==> config.mk <==
export PLATFORM = ihp-sg13g2
export DESIGN_NAME = control_word_issue_flat
export DESIGN_NICKNAME = d
export VERILOG_FILES = /design/src/rtl/cw_pkg.sv /design/src/rtl/control_word_issue_if.sv /design/src/rtl/cw_skid_buf.sv /design/src/rtl/control_word_issue.sv /design/src/flat_wrapper.sv
export SDC_FILE = /design/constraint.sdc
export NUM_CORES = 1
export LEC_CHECK = 0
export BUFFER_PORTS_ARGS = -buffer_cell sg13g2_buf_1
export CAP_MARGIN = 10
export CORE_UTILIZATION = 40
export CTS_CLUSTER_SIZE = 4
export DETAILED_ROUTE_END_ITERATION = 16
export SLEW_MARGIN = 0
export SYNTH_ARGS = -nofsm -noshare
export SYNTH_HDL_FRONTEND = slang
export SYNTH_SLANG_ARGS = --single-unit
==> constraint.sdc <==
create_clock -name clock -period 1.49 [get_ports clock]
set_clock_uncertainty 0.05 [all_clocks]
set_input_delay 0.149 -clock clock [delete_from_list [all_inputs] [get_ports clock]]
set_output_delay 0.149 -clock clock [all_outputs]
set_load 0.03 [all_outputs]
==> src/rtl/cw_pkg.sv <==
// Shared types, widths and field positions for the control-word issue stage.
// Field positions follow the decoder's control-word layout, MSB first.
package cw_pkg;

  localparam int CW_W = 31;
  localparam int K_W  = 64;
  localparam int ST_W = 2;

  localparam int PSEL_HI  = 30;
  localparam int PSEL_LO  = 29;
  localparam int DA_HI    = 28;
  localparam int DA_LO    = 24;
  localparam int SA_HI    = 23;
  localparam int SA_LO    = 19;
  localparam int SB_HI    = 18;
  localparam int SB_LO    = 14;
  localparam int FSEL_HI  = 13;
  localparam int FSEL_LO  = 9;
  localparam int REGW_B   = 8;
  localparam int RAMW_B   = 7;
  localparam int ENMEM_B  = 6;
  localparam int ENALU_B  = 5;
  localparam int ENB_B    = 4;
  localparam int ENPC_B   = 3;
  localparam int BSEL_B   = 2;
  localparam int PCSEL_B  = 1;
  localparam int SL_B     = 0;

  localparam logic [CW_W-1:0] CW_NOP = '0;
  localparam logic [4:0]      REG_ZR = 5'd31;

  typedef enum logic [ST_W-1:0] {
    ST_FETCH = 2'b00,
    ST_EX1   = 2'b01,
    ST_EX2   = 2'b10,
    ST_EX3   = 2'b11
  } seq_state_e;

  function automatic logic [4:0] cw_da(
    input logic [CW_W-1:0] cw
  );
    return cw[DA_HI:DA_LO];
  endfunction

  function automatic logic [4:0] cw_sa(
    input logic [CW_W-1:0] cw
  );
    return cw[SA_HI:SA_LO];
  endfunction

  function automatic logic [4:0] cw_sb(
    input logic [CW_W-1:0] cw
  );
    return cw[SB_HI:SB_LO];
  endfunction

endpackage

==> src/rtl/control_word_issue_if.sv <==
// Valid/ready channel carrying a control word, constant and next state.
// master drives the payload, slave returns ready.
interface control_word_issue_if;
  import cw_pkg::*;

  logic            valid;
  logic            ready;
  logic [CW_W-1:0] cw;
  logic [K_W-1:0]  k;
  logic [ST_W-1:0] next;

  modport master (
    output valid, cw, k, next,
    input  ready
  );

  modport slave (
    input  valid, cw, k, next,
    output ready
  );

endinterface

==> src/rtl/cw_skid_buf.sv <==
// Output register plus one-entry skid buffer, generic payload width.
// Skid always drains before new words; ordering is strictly FIFO.
module cw_skid_buf #(
  parameter int W = 8
) (
  input  logic         clock,
  input  logic         reset_n,
  input  logic         push,
  input  logic [W-1:0] in_data,
  input  logic         pop,
  output logic         skid_empty,
  output logic         out_valid,
  output logic [W-1:0] out_data
);

  logic         skid_valid;
  logic [W-1:0] skid_data;
  logic         out_free;

  assign out_free   = ~out_valid | pop;
  assign skid_empty = ~skid_valid;

  // move skid->out first, else route a pushed word to out or skid
  always_ff @(posedge clock or negedge reset_n) begin
    if (!reset_n) begin
      out_valid  <= 1'b0;
      out_data   <= '0;
      skid_valid <= 1'b0;
      skid_data  <= '0;
    end else if (skid_valid) begin
      if (out_free) begin
        out_valid  <= 1'b1;
        out_data   <= skid_data;
        skid_valid <= 1'b0;
      end
    end else if (push) begin
      if (out_free) begin
        out_valid <= 1'b1;
        out_data  <= in_data;
      end else begin
        skid_valid <= 1'b1;
        skid_data  <= in_data;
      end
    end else if (pop) begin
      out_valid <= 1'b0;
    end
  end

endmodule

==> src/rtl/control_word_issue.sv <==
// Issue stage: owns sequencer state, buffers decode words, counts bubbles.
// Optional RAW interlock against the output word: `define HAZARD_STALL_EN.
module control_word_issue
  import cw_pkg::*;
(
  input  logic                 clock,
  input  logic                 reset_n,
  control_word_issue_if.slave  dec,
  control_word_issue_if.master dp,
  output logic [ST_W-1:0]      state,
  output logic [15:0]          bubbles
);

  logic                  hold;
  logic                  accept;
  logic                  skid_empty;
  logic                  out_valid;
  logic [CW_W+K_W-1:0]   out_data;
  logic [CW_W-1:0]       out_cw;
  seq_state_e            state_q;
  logic                  started;
  logic                  idle;

  assign out_cw = out_data[CW_W+K_W-1:K_W];

`ifdef HAZARD_STALL_EN
  logic consumer;
  logic producer;
  logic sa_hit;
  logic sb_hit;

  assign consumer = dec.cw[REGW_B] | dec.cw[SL_B];
  assign producer = out_valid & out_cw[REGW_B]
                  & (cw_da(out_cw) != REG_ZR);
  assign sa_hit   = cw_sa(dec.cw) == cw_da(out_cw);
  assign sb_hit   = ~dec.cw[BSEL_B]
                  & (cw_sb(dec.cw) == cw_da(out_cw));
  assign hold     = consumer & producer & (sa_hit | sb_hit);
`else
  assign hold = 1'b0;
`endif

  assign dec.ready = skid_empty & ~hold;
  assign accept    = dec.valid & dec.ready;

  cw_skid_buf #(
    .W (CW_W + K_W)
  ) u_skid (
    .clock      (clock),
    .reset_n    (reset_n),
    .push       (accept),
    .in_data    ({dec.cw, dec.k}),
    .pop        (dp.ready),
    .skid_empty (skid_empty),
    .out_valid  (out_valid),
    .out_data   (out_data)
  );

  assign dp.valid = out_valid;
  assign dp.cw    = out_valid ? out_cw : CW_NOP;
  assign dp.k     = out_data[K_W-1:0];
  assign dp.next  = state;
  assign state    = state_q;

  // sequencer state follows decode only on an accepted word
  always_ff @(posedge clock or negedge reset_n) begin
    if (!reset_n) begin
      state_q <= ST_FETCH;
    end else if (accept) begin
      state_q <= seq_state_e'(dec.next);
    end
  end

  assign idle = started & dp.ready & ~out_valid;

  // saturating count of empty slots offered to a ready datapath
  always_ff @(posedge clock or negedge reset_n) begin
    if (!reset_n) begin
      started <= 1'b0;
      bubbles <= '0;
    end else begin
      if (accept) begin
        started <= 1'b1;
      end
      if (idle && bubbles != 16'hFFFF) begin
        bubbles <= bubbles + 16'd1;
      end
    end
  end

endmodule
==> src/flat_wrapper.sv <==
// flat-port wrapper written by rule: the top's interface ports become plain ports
module control_word_issue_flat import cw_pkg::*;
  (clock, reset_n, state, bubbles, dec_valid, dec_cw, dec_k, dec_next, dec_ready, dp_valid, dp_cw, dp_k, dp_next, dp_ready);
  control_word_issue_if dec_i ();
  control_word_issue_if dp_i ();
  input  logic clock;
  input  logic reset_n;
  output logic [ST_W-1:0] state;
  output logic [15:0] bubbles;
  input wire logic [$bits(dec_i.valid)-1:0] dec_valid;
  input wire logic [$bits(dec_i.cw)-1:0] dec_cw;
  input wire logic [$bits(dec_i.k)-1:0] dec_k;
  input wire logic [$bits(dec_i.next)-1:0] dec_next;
  output wire logic [$bits(dec_i.ready)-1:0] dec_ready;
  output wire logic [$bits(dp_i.valid)-1:0] dp_valid;
  output wire logic [$bits(dp_i.cw)-1:0] dp_cw;
  output wire logic [$bits(dp_i.k)-1:0] dp_k;
  output wire logic [$bits(dp_i.next)-1:0] dp_next;
  input wire logic [$bits(dp_i.ready)-1:0] dp_ready;
  assign dec_i.valid = dec_valid;
  assign dec_i.cw = dec_cw;
  assign dec_i.k = dec_k;
  assign dec_i.next = dec_next;
  assign dec_ready = dec_i.ready;
  assign dp_valid = dp_i.valid;
  assign dp_cw = dp_i.cw;
  assign dp_k = dp_i.k;
  assign dp_next = dp_i.next;
  assign dp_i.ready = dp_ready;
  control_word_issue u_core (.clock(clock), .reset_n(reset_n), .dec(dec_i), .dp(dp_i), .state(state), .bubbles(bubbles));
endmodule
==> metrics.cfg, run 1 <==
[timing]
finalSetupTns_ns=0
rsz0062_at_grt=no
relSlewSlack=0.885
fin_ws_ns=0.144
worst_slew_pin_slew_ns=0.287
holdWs_ns=0.0208
timing.final.hold_violations=0
fmax_ghz=0.743
slew_violations=0
min_period_ns=1.35
finalCritPeriodShare=0.903
finalSetupViolCount=0
drv_fanout=0

[critical_path]
worst_setup_path_end_kind=primary output
r2r_setup_slack_ns=0.18
startpoint=u_core.u_skid.skid_valid$_DFF_PN0_
cp.depth=4
cp_slowest_cell=dfrbpq_1
endpoint=dec_ready
cp.arrival_ns=1.15
path_delay_family=buffers and inverters
required_ns=1.29
worst-path-buf-inv=4
crit_type=flop to primary output
ff2ff_path_depth=7
reg2reg_from=u_core.u_skid.skid_valid$_DFF_PN0_
start_kind=flop
path_common_cell=buf_1
cpPeakStageDelay_ns=0.25
path_cells=inv_4, buf_2, buf_1, buf_1
r2r-end=u_core.u_skid.out_data[68]$_DFFE_PN0P_
crit_path_max_fanout=8

[yosys]
ys.flop_type=dfrbpq_1
ys_seq_area_frac=0.595
synth_nets=1014
yosysTopAreaCell=dfrbpq_1
yosysUniqueCellTypes=30
netlist_area_mm2=0.0174
ys_top_cells_by_area=dfrbpq_1 (59%), mux2_1 (10%), a21oi_1 (10%), and2_1 (6.7%), nor2_1 (4.2%)
synth_top_area_frac=0.595
ys_warn_count=1
synth_seq_cells=211
syn_avg_cell_area_um2=19.0
synthCells=913

[floorplan]
taps=0
top_level_ports=218
chipWidth_um=243
start_util=0.410
die_y_um=243
die_area_mm2=0.0593
rows=54
core_area_mm2=0.0424

[final_layout]
antennaDiodeCount=0
drive_gt1_frac=0.0828
n_fill_cell=2141
fin_cells=1304
syn2layout_area_growth_pct=35.0
fin_area_mm2=0.0235
nets=1403

[cts]
htreeDepth=3
cts_tree=built
numCtsBuffers=62
clkLatencyLatePin_ns=0.32
cts_root_buf=buf_8
clock_sinks=211
clk_path_buf_depth=3
cts.reportedPaths.clkPinSlew_ns=0.02

[hold_path]
hold_path.class=input port to flop

[status]
status=finished clean

[power]
power_density_mw_per_mm2=853
leakagePower_nw=1410
ir_drop_mv=9.40

[placed_design]
hpwlAfterDp_mm=27.3
place_ws_ns=0.199
gp_congestion=0.535
dpl_cell_area_mm2=0.0191
io_buffers=217
dp_cells=1143

[global_routing]
grt_overflow=0
grt_pass1_vias=8225
grt_antenna_before_repair=0
grt_pass1_wl_mm=56.9
grt_max_degree=9
gr-usage-all-layers=0.0820

[detailed_routing]
num_vias=7516
drc=0
ant_nets=0
first_pass_iters=4
drt-vias-per-instance=5.76
drtIter0Drc=292
drt_wl_total_mm=36.8
wire_per_inst_um=28.2

[run]
maxCapViolations=0

## how the worst min path moves through the flow
stage / start / to / slack, ns / cells after the start
global route: dec_k[15] / u_core.u_skid.skid_data[15]$_DFFE_PN0P_ / 0.008 / 2
floorplan: reset_n / u_core.bubbles[0]$_DFFE_PN0P_ / 0.20 / 0
global placement: u_core.u_skid.out_data[60]$_DFFE_PN0P_ / u_core.u_skid.out_data[60]$_DFFE_PN0P_ / 0.24 / 2
detailed placement: u_core.u_skid.out_data[86]$_DFFE_PN0P_ / u_core.u_skid.out_data[86]$_DFFE_PN0P_ / 0.24 / 2
finish: dec_cw[7] / u_core.u_skid.skid_data[71]$_DFFE_PN0P_ / 0.02 / 2
CTS: dec_k[15] / u_core.u_skid.skid_data[15]$_DFFE_PN0P_ / 0.0009 / 2
## flip-flops by register name, indices dropped and copies added (netlist names)
register                  count
u_core.u_skid.out_data       95
u_core.u_skid.skid_data      95
u_core.bubbles               16
u_core.dp.next                2
u_core.started                1
u_core.u_skid.out_valid       1
u_core.u_skid.skid_valid      1
## metal layers
layer   wire, µm  GRT usage  vias up
Metal5         0          0        -
Metal4       411          0        0
Metal3     17000      0.136       70
Metal2     19400      0.198     3479
Metal1         -          -     3967
## placed cells by master, fill, tap and decap left out
master,n
a21oi_1,194
a22oi_1,1
and2_1,129
and3_1,1
and4_1,1
buf_1,318
buf_16,56
buf_2,23
buf_4,8
buf_8,16
dfrbpq_1,211
dlygate4sd3_1,95
inv_1,6
inv_4,1
mux2_1,99
mux2_2,1
nand2_1,7
nand2b_1,2
nand3_1,6
nand3b_1,1
nand4_1,7
nor2_1,100
nor2_2,1
nor2b_1,2
nor2b_2,1
nor3_1,2
nor3_2,1
o21ai_1,3
or2_1,2
or3_1,1
xnor2_1,6
xor2_1,2
## through the flow
| stage | util | power (mW) |
|---|---|---|
| 2_1_floorplan | - | 11.1 |
| 3_5_place_dp | 0.451 | 11.9 |
| 4_1_cts | 0.551 | 20.1 |
| 3_3_place_gp | 0.451 | 11.8 |
| 6_report | 0.553 | 20.0 |
| 5_1_grt | 0.553 | 20.6 |
## logic make-up (layout without fill, tap and decap cells)
kind of cell           after synthesis  after routing  share of synthesized area
AO/OA/AOI/OAI                      198            198                      0.103
buffers and inverters              132            523                     0.0613
XOR/XNOR                             8              8                    0.00668
AND/OR/NAND/NOR                    264            264                      0.129
multiplexers                       100            100                      0.105
flip-flops                         211            211                      0.595
## what timing repair did
item,4_1_cts,5_1_grt
gates cloned,0,0
setup buffers,0,0
gates resized for setup,1,2
setup endpoints to repair,1,7
endpoints found under the hold margin,139,4
hold buffers,91,4
## layout make-up
| type | instances | area [µm²] | area share |
|---|---|---|---|
| Clock inverter | 1 | 5.44 | 0.000232 |
| Multi-Input combinational cell | 570 | 5970 | 0.255 |
| Timing Repair Buffer | 451 | 4350 | 0.185 |
| Inverter | 6 | 38.1 | 0.00162 |
| Sequential cell | 211 | 10300 | 0.441 |
| Clock buffer | 65 | 2750 | 0.117 |
## synth_stat cells, types with 2 or more instances
library cell    n
dfrbpq_1      211
or2_1           2
o21ai_1         3
xnor2_1         6
a21oi_1       194
and2_1        129
nor2_1        100
nand4_1         7
nand2b_1        2
mux2_1         99
nand3_1         6
inv_1           5
buf_4           9
nor2b_1         2
buf_1          97
xor2_1          2
buf_2          19
nor3_1          2
nand2_1         7
## power by group
part           total, mW  switching (mW)  internal [mW]
Combinational       2.53            1.43           1.10
Clock               8.01            2.16           5.84
Sequential          9.48           0.426           9.06
(Power assumes the default switching activity.)
==> run 2: changes to the inputs <==
--- a/config.mk
+++ b/config.mk
@@ -5,12 +5,15 @@
 export SDC_FILE = /design/constraint.sdc
 export NUM_CORES = 1
 export LEC_CHECK = 0
+export ABC_CLOCK_PERIOD_IN_PS = 1490
 export BUFFER_PORTS_ARGS = -buffer_cell sg13g2_buf_1
 export CAP_MARGIN = 10
-export CORE_UTILIZATION = 40
+export CORE_UTILIZATION = 45
 export CTS_CLUSTER_SIZE = 4
 export DETAILED_ROUTE_END_ITERATION = 16
+export PLACE_DENSITY = 0.69
 export SLEW_MARGIN = 0
 export SYNTH_ARGS = -nofsm -noshare
 export SYNTH_HDL_FRONTEND = slang
+export SYNTH_HIERARCHICAL = 1
 export SYNTH_SLANG_ARGS = --single-unit
==> run 2 against run 1 <==
Final cell count fell by 17%. Utilization rose by 6.9 points. Wire length is 11% lower. Sequential share of layout area increased by 0.28 points. Via count fell by 17%. First-iteration DRC count fell by 23%. Combinational power up 44%. Clock-buffer cell count unchanged. Area after synthesis decreased by 1.5%. Critical endpoint is now u_core/u_skid/skid_data[32]$_DFFE_PN0P_.
==> metrics.cfg, run 2 <==
[status]
status=finished clean

[floorplan]
chipWidth_um=230  ; -5.5%
start_util=0.457  ; +0.0471
rows=51  ; -5.6%
die_area_mm2=0.0529  ; -11%
core_area_mm2=0.0375  ; -12%
top_level_ports=218  ; unchanged
die_y_um=230  ; -5.5%
taps=0  ; unchanged

[hold_path]
holdPathEnd=u_core/u_skid/skid_data[75]$_DFFE_PN0P_
min_from=dec_cw[11]
hold_path.class=input port to flop
whs_path_depth=2  ; unchanged

[detailed_routing]
drt-vias-per-instance=5.75  ; -0.16%
drc=0  ; unchanged
drt_wl_total_mm=32.7  ; -11%
drtIter0Drc=226  ; -23%
first_pass_iters=4  ; unchanged
ant_nets=0  ; unchanged
num_vias=6215  ; -17%
wire_per_inst_um=30.3  ; +7.5%

[power]
seq_power_share=0.477  ; +0.003
power_density_mw_per_mm2=955  ; +12%
ir_drop_mv=15.1  ; +61%
power.switching_mw=4.62  ; +15%
leakagePower_nw=1130  ; -20%
cell_internal_pwr_mw=17.6  ; +10%
power_frac_comb=0.164  ; +0.038
finalPower_mw=22.2  ; +11%
switching_share=0.208  ; +0.00691
pwr-share-clk=0.359  ; -0.041

[global_routing]
grt_overflow=0  ; unchanged
grt_max_degree=9  ; unchanged
grt_pass1_wl_mm=50.5  ; -11%
gr-usage-all-layers=0.0817  ; -0.000258
grt_antenna_before_repair=0  ; unchanged
grtUsagemetal3=0.141  ; +0.00474
grt_pass1_vias=7144  ; -13%
grt_busiest_layer=Metal2
gr-usage-metal4=0  ; unchanged
grt.metal2_usage=0.191  ; -0.00706

[timing]
slew_violations=0  ; unchanged
drv_fanout=0  ; unchanged
relSlewSlack=0.883  ; -0.00282
fin_ws_ns=0.134  ; -0.0102 ns
finalSetupTns_ns=0  ; unchanged
fmax_ghz=0.737  ; -0.75%
min_period_ns=1.36  ; +0.0102 ns
worst_slew_pin_slew_ns=0.294  ; +0.00706 ns
timing.final.hold_violations=0  ; unchanged
finalCritPeriodShare=0.910  ; +0.00687
rsz0062_at_grt=no
finalSetupViolCount=0  ; unchanged

[final_layout]
antennaDiodeCount=0  ; unchanged
nets=1179  ; -16%
final_common_cell=mux2_1
biggestRegsByFlops=u_core/u_skid/out_data (95), u_core/u_skid/skid_data (95), u_core/bubbles (16)
final_cell_mix=mux2_1 (289), buf_1 (287), dfrbpq_1 (211)
syn2layout_area_growth_pct=36.2
n_fill_cell=1648  ; -23%
drive_gt1_frac=0.0991  ; +0.0163

[cts]
cts.reportedPaths.clkPinSlew_ns=0.02  ; about the same
clk_path_buf_depth=3  ; unchanged
cts_root_buf=buf_8
cts_tree=built
numCtsBuffers=62  ; unchanged
clkLatencyLatePin_ns=0.32  ; about the same
cts_setup_buffers=0  ; unchanged
htreeDepth=3  ; unchanged
clock_sinks=211  ; unchanged

[yosys]
syn_avg_cell_area_um2=26.7  ; +40%
ys_top_cells_by_area=dfrbpq_1 (60%), mux2_1 (31%), buf_8 (1.8%), and2_1 (1.7%), buf_4 (1.2%)
synth.most_common_cell=mux2_1
synth_seq_cells=211  ; unchanged
yosysTopAreaCell=dfrbpq_1
synthTopCellsByCount=mux2_1 (289), dfrbpq_1 (211), and2_1 (33)
ys_seq_area_frac=0.604  ; +0.00902
synth_top_area_frac=0.604  ; +0.00902
ys_warn_count=5  ; +4
ys.flop_type=dfrbpq_1
synth_nets=742  ; -27%
synthCells=641  ; -30%
yosysUniqueCellTypes=25  ; -17%
netlist_area_mm2=0.0171  ; -1.5%

[critical_path]
ff2ff_path_depth=8  ; +1
start_kind=flop
crit_type=flop to flop
crit_path_max_fanout=8  ; unchanged
cp.arrival_ns=1.50  ; +0.35 ns
r2r_setup_slack_ns=0.13  ; -0.05 ns
required_ns=1.63  ; +0.34 ns
worst_setup_path_end_kind=flop
r2r-end=u_core/u_skid/skid_data[32]$_DFFE_PN0P_
reg2reg_from=u_core/u_skid/skid_valid$_DFF_PN0_

[run]
maxCapViolations=0  ; unchanged

[placed_design]
hpwlAfterDp_mm=24.2  ; -11%
io_buffers=217  ; unchanged
gp_congestion=0.543  ; +1.4%
place_ws_ns=0.00938  ; -0.190 ns

[run 2: critical path, cell delays in order, from the launching register on]
cell and delay [ns]:
dfrbpq_1 0.23, inv_2 0.06, nand2_2 0.07, inv_1 0.06
nand3_1 0.06, buf_4 0.14, buf_4 0.14, buf_1 0.22
mux2_1 0.21
[run 2: cell type report]
class / instances / area [µm²] / area share
Sequential cell: 211 / 10300 / 0.444
Multi-Input combinational cell: 382 / 6120 / 0.263
Timing Repair Buffer: 415 / 4050 / 0.174
Clock buffer: 65 / 2750 / 0.118
Inverter: 6 / 34.5 / 0.00148
Clock inverter: 1 / 5.44 / 0.000234
[run 2: cells by family after synthesis]
family                 count (synthesis)  share of synthesized area
XOR/XNOR                               4                    0.00339
flip-flops                           211                      0.604
AND/OR/NAND/NOR                       78                     0.0413
buffers and inverters                 48                     0.0387
multiplexers                         289                      0.306
AO/OA/AOI/OAI                         11                    0.00625
[run 2: how the worst max path moves through the flow]
| stage | from | endpoint | slack (ns) | cells past startpoint |
|---|---|---|---|---|
| final | u_core/u_skid/skid_valid$_DFF_PN0_ | u_core/u_skid/skid_data[32]$_DFFE_PN0P_ | 0.13 | 8 |
| after global placement | u_core/u_skid/skid_valid$_DFF_PN0_ | u_core/u_skid/out_data[38]$_DFFE_PN0P_ | 0.08 | 9 |
| after detailed placement | u_core/u_skid/skid_valid$_DFF_PN0_ | u_core/u_skid/out_data[79]$_DFFE_PN0P_ | 0.009 | 9 |
| after global routing | u_core/u_skid/out_valid$_DFFE_PN0P_ | u_core/bubbles[9]$_DFFE_PN0P_ | 0.01 | 5 |
| after CTS | u_core/u_skid/skid_valid$_DFF_PN0_ | u_core/u_skid/out_data[41]$_DFFE_PN0P_ | 0.009 | 9 |
| after floorplan | u_core/u_skid/skid_valid$_DFF_PN0_ | u_core/u_skid/out_data[29]$_DFFE_PN0P_ | 0.26 | 10 |
[run 2: routing by layer]
metal	part of all wire	routed length (µm)
Metal2	0.52	17100
Metal3	0.47	15500
Metal4	0.0044	144
Metal5	0	0
[run 2: power groups by stage]
stage	Combinational (mW)	Sequential, mW	Clock [mW]
after floorplan	1.98	11.0	0
after global placement	3.45	10.6	0
after detailed placement	3.51	10.6	0
after CTS	3.67	10.6	8.06
after global routing	3.93	10.8	8.29
final	3.65	10.6	7.99
[run 2: through the flow]
step / area, µm² / hold WS, ns / utilization / cells
after floorplan: 17100 / 0.196 / - / 641
after global placement: 19000 / 0.237 / 0.507 / 921
after detailed placement: 19000 / 0.238 / 0.507 / 921
after CTS: 23200 / 0.00249 / 0.620 / 1078
after global routing: 23300 / 0.00152 / 0.622 / 1080
final: 23300 / 0.00862 / 0.622 / 1080
[run 2: repair_timing]
| action | in CTS | in global routing |
|---|---|---|
| gates resized for setup | 1 | 8 |
| endpoints found under the setup margin | 16 | 122 |
| hold buffers | 91 | 2 |
| gates cloned | 0 | 0 |
| endpoints found under the hold margin | 91 | 2 |
